<file path="src/rtl/bricks_pkg.sv">
`default_nettype none
// ============================================================================
// Module      : bricks_pkg
// Description : Shared definitions for the brick game playfield: grid
//               geometry, ball direction encoding and the playfield FSM
//               state type.
// Revision    : 1.0 - initial release
// ============================================================================
package bricks_pkg;

    // Grid geometry
    localparam int ROWS       = 12;
    localparam int COLS       = 16;
    localparam int PADDLE_ROW = 11;

    // Ball direction. UP = row-1, DOWN = row+1, RIGHT = col-1, LEFT = col+1.
    typedef enum logic [1:0] {
        DIR_UP_RIGHT   = 2'b00,
        DIR_UP_LEFT    = 2'b01,
        DIR_DOWN_RIGHT = 2'b10,
        DIR_DOWN_LEFT  = 2'b11
    } dir_t;

    // Playfield sequencing
    typedef enum logic [2:0] {
        ST_INIT = 3'd0,
        ST_PLAY = 3'd1,
        ST_MISS = 3'd2,
        ST_WIN  = 3'd3,
        ST_OVER = 3'd4
    } field_state_t;

endpackage
`default_nettype wire

</file>
<file path="src/rtl/brick_hit_detect.sv">
`default_nettype none
// ============================================================================
// Module      : brick_hit_detect
// Description : Combinational collision finder. From the ball position and
//               direction it locates the vertical (V), horizontal (H) and
//               diagonal (D) neighbour cells and returns which bricks must be
//               cleared this cycle. V/H take priority over D, mirroring the
//               bounce rule of the ball-movement block.
// Ports       : i_row, i_col  - ball position
//               i_dir         - ball direction
//               i_bricks      - brick region, bit (r-1)*16+c for rows 1..N
//               o_clear_mask  - bricks to clear, same layout as i_bricks
//               o_hit_count   - number of bits set in o_clear_mask (0..2)
// Revision    : 1.0 - initial release
// ============================================================================
module brick_hit_detect
    import bricks_pkg::*;
#(
    parameter int BRICK_ROWS = 4
) (
    input  logic [3:0]                 i_row,
    input  logic [3:0]                 i_col,
    input  dir_t                       i_dir,
    input  logic [BRICK_ROWS*COLS-1:0] i_bricks,
    output logic [BRICK_ROWS*COLS-1:0] o_clear_mask,
    output logic [1:0]                 o_hit_count
);

    localparam int         c_CELLS    = BRICK_ROWS * COLS;
    localparam int         c_IDX_W    = $clog2(c_CELLS);
    localparam logic [4:0] c_LAST_ROW = 5'(BRICK_ROWS);

    logic       w_up;
    logic       w_right;
    logic [4:0] w_row5;
    logic [4:0] w_col5;
    logic [4:0] w_vrow;
    logic [4:0] w_hcol;
    logic       w_v_hit;
    logic       w_h_hit;
    logic       w_d_hit;

    // Neighbours are formed 5 bits wide so that stepping off an edge lands
    // outside the grid (e.g. col 15+1 = 16, col 0-1 = 31) instead of wrapping.
    function automatic logic in_region(input logic [4:0] r, input logic [4:0] c);
        return (r >= 5'd1) && (r <= c_LAST_ROW) && (c < 5'(COLS));
    endfunction

    function automatic logic [c_IDX_W-1:0] cell_idx(input logic [4:0] r, input logic [4:0] c);
        return c_IDX_W'((int'(r) - 1) * COLS + int'(c));
    endfunction

    assign w_up    = (i_dir == DIR_UP_RIGHT)   || (i_dir == DIR_UP_LEFT);
    assign w_right = (i_dir == DIR_UP_RIGHT)   || (i_dir == DIR_DOWN_RIGHT);
    assign w_row5  = {1'b0, i_row};
    assign w_col5  = {1'b0, i_col};
    assign w_vrow  = w_up    ? (w_row5 - 5'd1) : (w_row5 + 5'd1);
    assign w_hcol  = w_right ? (w_col5 - 5'd1) : (w_col5 + 5'd1);

    // Index is only meaningful when in_region holds; the AND masks it otherwise.
    assign w_v_hit = in_region(w_vrow, w_col5) && i_bricks[cell_idx(w_vrow, w_col5)];
    assign w_h_hit = in_region(w_row5, w_hcol) && i_bricks[cell_idx(w_row5, w_hcol)];
    assign w_d_hit = in_region(w_vrow, w_hcol) && i_bricks[cell_idx(w_vrow, w_hcol)];

    always_comb begin
        o_clear_mask = '0;
        o_hit_count  = 2'd0;
        if (w_v_hit || w_h_hit) begin
            if (w_v_hit) begin
                o_clear_mask[cell_idx(w_vrow, w_col5)] = 1'b1;
            end
            if (w_h_hit) begin
                o_clear_mask[cell_idx(w_row5, w_hcol)] = 1'b1;
            end
            o_hit_count = {1'b0, w_v_hit} + {1'b0, w_h_hit};
        end else if (w_d_hit) begin
            o_clear_mask[cell_idx(w_vrow, w_hcol)] = 1'b1;
            o_hit_count = 2'd1;
        end
    end

endmodule
`default_nettype wire

</file>
<file path="src/rtl/brick_field.sv">
`default_nettype none
// ============================================================================
// Module      : brick_field
// Description : Playfield owner. Holds the brick map, exports the full 12x16
//               occupancy map to the ball block, clears bricks the ball is
//               about to strike, keeps score / remaining / lives and sequences
//               level load, play, miss recovery, level clear and game over.
// Ports       : clock, reset (async, active low)
//               Ball_rowIndex/colIndex/direction - registered ball state
//               paddle_col  - leftmost paddle cell in row 11
//               new_level   - pulse, reloads bricks when level is cleared
//               data        - occupancy map, bit row*16+col
//               score, remaining, lives - game counters
//               field_ready, miss, level_clear, game_over - status
// Revision    : 1.0 - initial release
// ============================================================================
module brick_field
    import bricks_pkg::*;
#(
    parameter int BRICK_ROWS = 4,
    parameter int PADDLE_W   = 4,
    parameter int LIVES      = 3
) (
    input  logic                 clock,
    input  logic                 reset,
    input  logic [3:0]           Ball_rowIndex,
    input  logic [3:0]           Ball_colIndex,
    input  logic [1:0]           Ball_direction,
    input  logic [3:0]           paddle_col,
    input  logic                 new_level,
    output logic [ROWS*COLS-1:0] data,
    output logic [7:0]           score,
    output logic [7:0]           remaining,
    output logic [1:0]           lives,
    output logic                 field_ready,
    output logic                 miss,
    output logic                 level_clear,
    output logic                 game_over
);

    localparam int         c_CELLS    = BRICK_ROWS * COLS;
    localparam logic [3:0] c_LAST_ROW = 4'(BRICK_ROWS);
    localparam logic [7:0] c_FULL     = 8'(BRICK_ROWS * COLS);
    localparam logic [1:0] c_LIVES    = 2'(LIVES);
    localparam logic [4:0] c_PAD_W    = 5'(PADDLE_W);

    field_state_t       r_state;
    logic [3:0]         r_row_cnt;
    logic [c_CELLS-1:0] r_bricks;
    logic [7:0]         r_score;
    logic [7:0]         r_remaining;
    logic [1:0]         r_lives;
    logic               r_field_ready;
    logic               r_miss;
    logic               r_level_clear;
    logic               r_game_over;

    logic [c_CELLS-1:0] w_clear_mask;
    logic [c_CELLS-1:0] w_load_mask;
    logic [1:0]         w_hit_count;
    logic [8:0]         w_score_sum;
    logic [7:0]         w_score_next;
    logic [7:0]         w_remaining_next;
    logic [COLS-1:0]    w_paddle_row;

    brick_hit_detect #(
        .BRICK_ROWS (BRICK_ROWS)
    ) u_hit_detect (
        .i_row        (Ball_rowIndex),
        .i_col        (Ball_colIndex),
        .i_dir        (dir_t'(Ball_direction)),
        .i_bricks     (r_bricks),
        .o_clear_mask (w_clear_mask),
        .o_hit_count  (w_hit_count)
    );

    // Paddle cells past column 15 simply fall off; the 5-bit sum cannot wrap.
    genvar gi;
    generate
        for (gi = 0; gi < COLS; gi++) begin : g_paddle
            assign w_paddle_row[gi] = ({1'b0, paddle_col} <= 5'(gi)) &&
                                      (5'(gi) < ({1'b0, paddle_col} + c_PAD_W));
        end
        for (gi = 0; gi < BRICK_ROWS; gi++) begin : g_load_mask
            assign w_load_mask[gi*COLS +: COLS] = {COLS{r_row_cnt == 4'(gi + 1)}};
        end
    endgenerate

    always_comb begin
        data = '0;
        data[COLS +: c_CELLS]          = r_bricks;
        data[PADDLE_ROW*COLS +: COLS]  = w_paddle_row;
    end

    assign w_score_sum      = {1'b0, r_score} + {7'd0, w_hit_count};
    assign w_score_next     = w_score_sum[8] ? 8'hFF : w_score_sum[7:0];
    assign w_remaining_next = r_remaining - {6'd0, w_hit_count};

    always_ff @(posedge clock or negedge reset) begin
        if (!reset) begin
            r_state       <= ST_INIT;
            r_row_cnt     <= 4'd1;
            r_bricks      <= '0;
            r_score       <= 8'd0;
            r_remaining   <= 8'd0;
            r_lives       <= c_LIVES;
            r_field_ready <= 1'b0;
            r_miss        <= 1'b0;
            r_level_clear <= 1'b0;
            r_game_over   <= 1'b0;
        end else begin
            r_miss <= 1'b0;
            case (r_state)
                ST_INIT: begin
                    r_bricks <= r_bricks | w_load_mask;
                    if (r_row_cnt == c_LAST_ROW) begin
                        r_row_cnt     <= 4'd1;
                        r_remaining   <= c_FULL;
                        r_state       <= ST_PLAY;
                        r_field_ready <= 1'b1;
                    end else begin
                        r_row_cnt <= r_row_cnt + 4'd1;
                    end
                end
                ST_PLAY: begin
                    // Cleared on the same edge the ball block samples the old
                    // map, so both sides act on identical data.
                    r_bricks    <= r_bricks & ~w_clear_mask;
                    r_score     <= w_score_next;
                    r_remaining <= w_remaining_next;
                    if (w_remaining_next == 8'd0) begin
                        r_state       <= ST_WIN;
                        r_field_ready <= 1'b0;
                        r_level_clear <= 1'b1;
                    end else if (Ball_rowIndex == 4'(PADDLE_ROW)) begin
                        r_miss        <= 1'b1;
                        r_lives       <= r_lives - 2'd1;
                        r_field_ready <= 1'b0;
                        if (r_lives == 2'd1) begin
                            r_state     <= ST_OVER;
                            r_game_over <= 1'b1;
                        end else begin
                            r_state <= ST_MISS;
                        end
                    end
                end
                ST_MISS: begin
                    if (Ball_rowIndex != 4'(PADDLE_ROW)) begin
                        r_state       <= ST_PLAY;
                        r_field_ready <= 1'b1;
                    end
                end
                ST_WIN: begin
                    if (new_level) begin
                        r_state       <= ST_INIT;
                        r_level_clear <= 1'b0;
                    end
                end
                ST_OVER: begin
                    r_state <= ST_OVER;
                end
                default: begin
                    r_state <= ST_INIT;
                end
            endcase
        end
    end

    assign score       = r_score;
    assign remaining   = r_remaining;
    assign lives       = r_lives;
    assign field_ready = r_field_ready;
    assign miss        = r_miss;
    assign level_clear = r_level_clear;
    assign game_over   = r_game_over;

endmodule
`default_nettype wire

</file>
<file path="config.mk">
export PLATFORM = asap7
export DESIGN_NAME = brick_field
export DESIGN_NICKNAME = d
export VERILOG_FILES = /design/src/rtl/bricks_pkg.sv /design/src/rtl/brick_hit_detect.sv /design/src/rtl/brick_field.sv
export SDC_FILE = /design/constraint.sdc
export NUM_CORES = 1
export LEC_CHECK = 0
export ABC_AREA = 1
export BUFFER_PORTS_ARGS = -buffer_cell BUFx2_ASAP7_75t_R
export CORE_UTILIZATION = 29
export CORNER = BC
export DETAILED_ROUTE_END_ITERATION = 12
export SLEW_MARGIN = 20
export SYNTH_ARGS = -nofsm -noshare
export SYNTH_HDL_FRONTEND = slang
export SYNTH_SLANG_ARGS = --single-unit
</file>
<file path="constraint.sdc">
# times in ps, capacitances in fF
create_clock -name clock -period 1100 [get_ports clock]
set_clock_uncertainty 10 [all_clocks]
set_input_delay 110 -clock clock [delete_from_list [all_inputs] [get_ports clock]]
set_output_delay 110 -clock clock [all_outputs]
set_load 0.5 [all_outputs]
</file>
==> metrics.md, run 1 <==
| Metric | Value |
|---|---|
| Place WS | `between 300 and 400 ps` |
| WP data arrival | `708 ps` |
| Post-synthesis adder-cell area fraction | `0.00320` |
| Syn Inst Count | `approximately 1100` |
| Detailed router's first-iteration violation count | `~230` |
| Synth async-reset ratio | `1.00` |
| Crit-path max FO | `41` |
| Largest family of logic cells by synthesized area | `compound AO/OA/AOI/OAI gates` |
| CP Class | `in2reg` |
| XOR/XNOR share of the synthesized area | `0.0281` |
| Clock buffer depth | `2` |
| Residual DRC | `0` |
| Hold wc startpoint | `field_ready` |
| Final setup TNS | `0 ps` |
| MaxCap Viol Count | `0` |
| Die boundary width | `23.0 um` |
| H-tree depth | `3` |
| Post-CTS Setup Bufs | `0` |
| Die Area | `~530 um2` |
| CP startpoint | `Ball_colIndex[0]` |
| Seq/Total Area, Yosys | `0.276` |
| Vias in the first global route | `8916` |
| Synth top cells by count | `NOR2x1, BUFx2, INVx1` |
| Capture point of the worst reg-to-reg path | `r_state[2]` |
| DR WL/cell | `2.48 um` |
| Cell taking the most area after synthesis | `DFFASRHQNx1` |
| Share of post-route cells with drive strength above 1 | `0.293` |
| Area grow syn2layout | `9.06%` |
| Post-route ant nets | `0` |
| Seq cells post-synth | `93` |
| PD cells | `5270 nW/um2` |
| Actual slew at the worst max-slew pin | `between 200 and 250 ps` |
| Worst hold path depth | `1` |
| Register Area | `about 35 um2` |
| Vias | `9821` |
| Crit Reg-Reg Startpoint | `r_bricks[34]` |
| Switching pwr | `approximately 320 uW` |
| # setup viols final | `0` |
| Static leakage | `76.5 nW` |
| First-pass GRT wire length | `5.07 mm` |
| Sequential Power Share | `0.333` |
| TritonCTS buffer count | `9` |
| RSZ-0062 raised after global routing | `no` |
| Combinational power share | `0.561` |
| Reg-to-reg setup timing slack | `650 ps` |
| Ports | `231` |
| Worst vdd ir | `0.00167 V` |
| Hold Crit Class | `reg2reg` |
| Post-CTS sizing | `0` |
| R2R depth | `20` |
| All-Layer GR Usage | `0.0777` |
| WP data required | `1127 ps` |
| Avg Cell Area, Syn | `approximately 0.12 um2` |
| Root Buffer | `BUFx4` |
| Max Slew Vio Count | `0` |
| Largest net degree at the start of global routing | `59` |
| Status | `finished, final reports clean` |
| Initial core utilization | `0.293` |
| TritonRoute pass-1 iters | `4` |
| Routed vias/inst | `6.99` |
| Gr ovfl total | `0` |
| Synth Flop Type | `DFFASRHQNx1` |
| Clock slew at reported path FFs | `20 ps` |
| Post-synth cell types | `39` |
| Post-layout util | `0.320` |
| IO buf count | `118` |
| Core footprint | `436 um2` |
| Core Rows | `77` |
| Post-synthesis compound-gate area fraction | `0.303` |
| Clock sinks | `93` |
| Final cell count without fillers | `1405` |
| CTS Hold Buffers Added | `0` |
| Slew HR | `0.326` |
| Detailed Route WL | `approximately 3.5 mm` |
| Top-count cell post-synth | `NOR2x1` |
| Worst skew pair latency | `roughly 53 ps` |
| Hold endpoint | `field_ready` |
| Pint | `412 uW` |
| Post-synthesis simple-gate area fraction | `0.241` |
| Synth top area cells | `DFFASRHQNx1, OA22x2, NOR2x1` |
| Part of the cycle the worst path needs | `0.619` |
| Worst setup margin | `419 ps` |
| Achievable Freq | `1470 MHz` |
| Gp weighted congestion | `0.606` |
| Layout fillers | `2147` |
| Netlist Area Pre-Place | `~130 um2` |
| Design Area, Final | `139 um2` |
| Yosys top cell area share | `0.276` |
| Chip height | `23.0 um` |
| Dpl cells | `approximately 1400` |
| Footprint of the multi-input gates | `73.4 um2` |
| Diodes inserted | `0` |
| Crit path time final | `681 ps` |
| Clock share of power | `0.106` |
| Sw Ratio | `0.438` |
| Placed cell area | `between 100 and 150 um2` |
| Final hold violations | `0` |
| CTS tree | `built` |
| HPWL Detailed | `2.60 mm` |
| Synth warn | `1` |
| Final nets | `1265` |
| CP Launch Type | `input pin` |
| CP Capture Type | `flop` |
==> worst max-delay path by stage <==
stage	end	slack [ps]	cells past startpoint
after CTS	r_state[2]	441	24
after floorplan	r_state[2]	520	25
final	r_state[2]	419	24
after global placement	r_state[2]	392	24
after global routing	r_state[2]	402	24
after detailed placement	r_state[2]	387	24
==> cell usage in the layout, fill, tap and decap left out, types with 10 or more instances in the layout <==
cell | Yosys | layout
AO21x1 | 18 | 18
OA22x2 | 96 | 96
INVx1 | 137 | 137
BUFx2 | 143 | 119
DFFASRHQNx1 | 93 | 93
OAI22x1 | 18 | 18
OA21x2 | 51 | 51
OAI21x1 | 60 | 60
XOR2x2 | 14 | 14
NAND2x1 | 93 | 93
NOR2x1 | 159 | 159
AOI22x1 | 16 | 16
AND2x2 | 44 | 44
TIEHIx1 | 1 | 93
AOI21x1 | 38 | 38
TIELOx1 | 1 | 112
AO32x1 | 10 | 10
==> power groups by stage <==
stage | logic, mW | clock network [mW] | registers (mW)
after floorplan | 0.334 | 0 | 0.242
after global placement | 0.411 | 0 | 0.248
after detailed placement | 0.413 | 0 | 0.249
after CTS | 0.414 | 0.0796 | 0.245
after global routing | 0.434 | 0.0830 | 0.248
final | 0.411 | 0.0780 | 0.245
==> sequential cells by signal, summed over array words and instances (netlist names), 2 cells and up <==
register   flops
lives          2
r_row_cnt      4
score          8
remaining      8
r_state        3
r_bricks      64
==> worst max-delay path, stage by stage <==
cell     delay, ps
BUFx3           42
FAx1            62
INVx1           55
BUFx3           45
AO21x1          28
NOR2x1          12
NOR2x1          11
NOR2x1          10
OAI21x1         10
AOI21x1         13
NOR2x1          11
AOI21x1         35
NOR2x1          20
NAND2x1         18
AOI21x1         16
FAx1            21
XNOR2x2         27
AND5x1          29
AND3x4          24
INVx2            6
OAI21x1         15
OAI21x1         19
NOR2x1          10
AND2x2          15
==> metal layers <==
metal  wire [um]  up-vias  GRT usage  part of all wire
M7             0        -          0                 0
M6             0        0          0                 0
M5           122        0     0.0219             0.035
M4           348      147     0.0265              0.10
M3          1680      689      0.156              0.48
M2          1330     5432      0.174              0.38
M1             -     3553          -                 -
==> layout make-up <==
class / count / share of cell area
clock inverters: 3 / 0.00157
flip-flops and latches: 93 / 0.253
well taps: 154 / 0.0323
clock buffers: 13 / 0.0106
tie cells: 205 / 0.0644
multi-input cells: 671 / 0.527
inverters: 143 / 0.0460
repair buffers: 123 / 0.0650
==> metrics by stage <==
step / power [mW] / hold slack, ps
after floorplan: 0.575 / 28.1
after global placement: 0.660 / 29.5
after detailed placement: 0.662 / 30.1
after CTS: 0.739 / 30.4
after global routing: 0.765 / 31.2
final: 0.734 / 29.8
==> cells by family (layout without fill, tap and decap cells) <==
| kind of cell | Yosys count | in the layout |
|---|---|---|
| AOI/OAI and AO/OA | 309 | 309 |
| xor gates and xnor gates | 22 | 22 |
| adders and majority gates | 2 | 2 |
| buffers and inverters | 305 | 282 |
| DFF | 93 | 93 |
| other | 2 | 205 |
| and+or+nand+nor | 338 | 338 |
(Power assumes the default switching activity.)
==> run 2: changes to the inputs <==
==> constraint.sdc (replaced) <==
# times in ps, capacitances in fF
create_clock -name clock -period 670 [get_ports clock]
set_clock_uncertainty 10 [all_clocks]
set_input_delay 67 -clock clock [delete_from_list [all_inputs] [get_ports clock]]
set_output_delay 67 -clock clock [all_outputs]
set_load 0.5 [all_outputs]
==> run 2 against run 1 <==
Largest cell class unchanged. Via count increased by 1.2%. Sequential power increased by 64%. Power increased by 64%. Largest power group unchanged. Critical endpoint is now lives[1]. Critical path depth increased by 1.
==> metrics.md, run 2 (same netlist as run 1, synthesis figures left out) <==
| Metric | Value |
|---|---|
| Initial core utilization | `0.293` |
| CTS Hold Buffers Added | `0` |
| Die Area | `528 um2` |
| Final nets | `1269` |
| TritonRoute pass-1 iters | `4` |
| WL M4 | `434 um` |
| Die boundary width | `23.0 um` |
| TritonCTS buffer count | `9` |
| Max FFs per register | `64` |
| M3 WL | `1.68 mm` |
| CP Class | `in2reg` |
| H-tree depth | `3` |
| Worst vdd ir | `0.00231 V` |
| Slew HR | `0.324` |
| Final hold violations | `0` |
| Hold Crit Class | `in2async` |
| Area grow syn2layout | `9.34%` |
| Core footprint | `436 um2` |
| Final setup TNS | `0 ps` |
| Vias in the first global route | `between 8000 and 9000` |
| IO buf count | `118` |
| Clock sinks | `93` |
| Static leakage | `~77 nW` |
| Post-CTS Setup Bufs | `0` |
| Core Rows | `77` |
| Most common cell after layout, fill and taps aside | `NOR2x1` |
| Layout fillers | `2172` |
| WP data required | `~700 ps` |
| Post-layout util | `0.320` |
| RSZ-0062 raised after global routing | `no` |
| Max Slew Vio Count | `0` |
| Clock slew at reported path FFs | `around 21 ps` |
| Detailed router's first-iteration violation count | `153` |
| Clock buffer depth | `2` |
| Gp weighted congestion | `0.605` |
| Top reg by flops | `r_bricks` |
| Post-CTS sizing | `0` |
| Ports | `231` |
| CP Capture Type | `flop` |
| Achievable Freq | `1830 MHz` |
| WL M2 | `between 1 and 1.5 mm` |
| Diodes inserted | `0` |
| Crit-path max FO | `28` |
| CP Launch Type | `input pin` |
| Register Area | `35.3 um2` |
| Part of the cycle the worst path needs | `0.814` |
| MaxCap Viol Count | `0` |
| PD cells | `8650 nW/um2` |
| # setup viols final | `0` |
| WP data arrival | `574 ps` |
| Reg-to-reg setup timing slack | `between 200 and 250 ps` |
| Detailed Route WL | `3.57 mm` |
| Gr ovfl total | `0` |
| Footprint of the multi-input gates | `73.4 um2` |
| DR WL/cell | `2.53 um` |
| Vias | `9938` |
| R2R depth | `21` |
| All-Layer GR Usage | `0.0802` |
| Most frequent cells in the layout | `NOR2x1, INVx1, BUFx2, TIELOx1, OA22x2` |
| First-pass GRT wire length | `5.21 mm` |
| Actual slew at the worst max-slew pin | `216 ps` |
| Largest net degree at the start of global routing | `95` |
| CTS tree | `built` |
| HPWL Detailed | `between 2 and 3 mm` |
| Share of post-route cells with drive strength above 1 | `0.295` |
| Post-route ant nets | `0` |
| Status | `finished, final reports clean` |
| Worst skew pair latency | `52 ps` |
| Root Buffer | `BUFx4` |
| Routed vias/inst | `slightly above 7` |
| Crit path time final | `546 ps` |
| Chip height | `23.0 um` |
| Residual DRC | `0` |
==> run 2: routing by layer <==
layer,up-vias,GRT usage,part of all wire
M7,-,0,0
M6,0,0,0
M5,0,0.0238,0.036
M4,151,0.0320,0.12
M3,767,0.155,0.47
M2,5459,0.182,0.37
M1,3561,-,-
==> run 2: power by group <==
part / total [mW] / switching (mW) / internal, mW
combinational: 0.678 / 0.383 / 0.295
clock: 0.128 / 0.0761 / 0.0518
sequential: 0.401 / 0.0743 / 0.327
==> run 2: worst paths after layout <==
kind | startpoint | to
hold reg to reg | score[6] | score[6]
setup reg to reg | r_bricks[51] | lives[1]
setup / recovery | Ball_direction[0] | lives[1]
min in group clock | score[6] | score[6]
hold / removal | reset | game_over
max in group asynchronous | reset | r_row_cnt[0]
==> run 2: layout make-up <==
type | instances | share of cell area
multi-input combinational | 671 | 0.526
sequential | 93 | 0.253
timing repair buffer | 127 | 0.0678
tie | 205 | 0.0642
inverter | 143 | 0.0459
tap | 154 | 0.0322
clock buffer | 13 | 0.0101
clock inverter | 3 | 0.00167
==> run 2: worst max-delay path: stages <==
cell and delay (ps):
BUFx2 21, INVx1 17, FAx1 54, INVx1 12, BUFx3 39, OAI21x1 19, NOR2x1 16, NOR2x1 12
NOR2x1 9, OAI21x1 10, AOI21x1 11, NOR2x1 9, AOI21x1 34, NOR2x1 20, NAND2x1 17, AOI21x1 16
FAx1 21, XNOR2x2 27, AND5x1 29, AND3x4 24, INVx2 6, OAI21x1 15, NOR2x2 16, NAND2x2 11
XOR2x1 16
==> run 2: stage by stage <==
stage                     total power [mW]  hold slack, ps  setup slack [ps]  cell area, um2  cells
after floorplan                      0.944            28.1               133             137   1274
after global placement                1.09            29.4              87.7             138   1393
after detailed placement              1.09            29.3              79.9             138   1393
after CTS                             1.21            15.5               135             140   1409
after global routing                  1.26            17.7               112             140   1409
final                                 1.21            15.4               124             140   1409
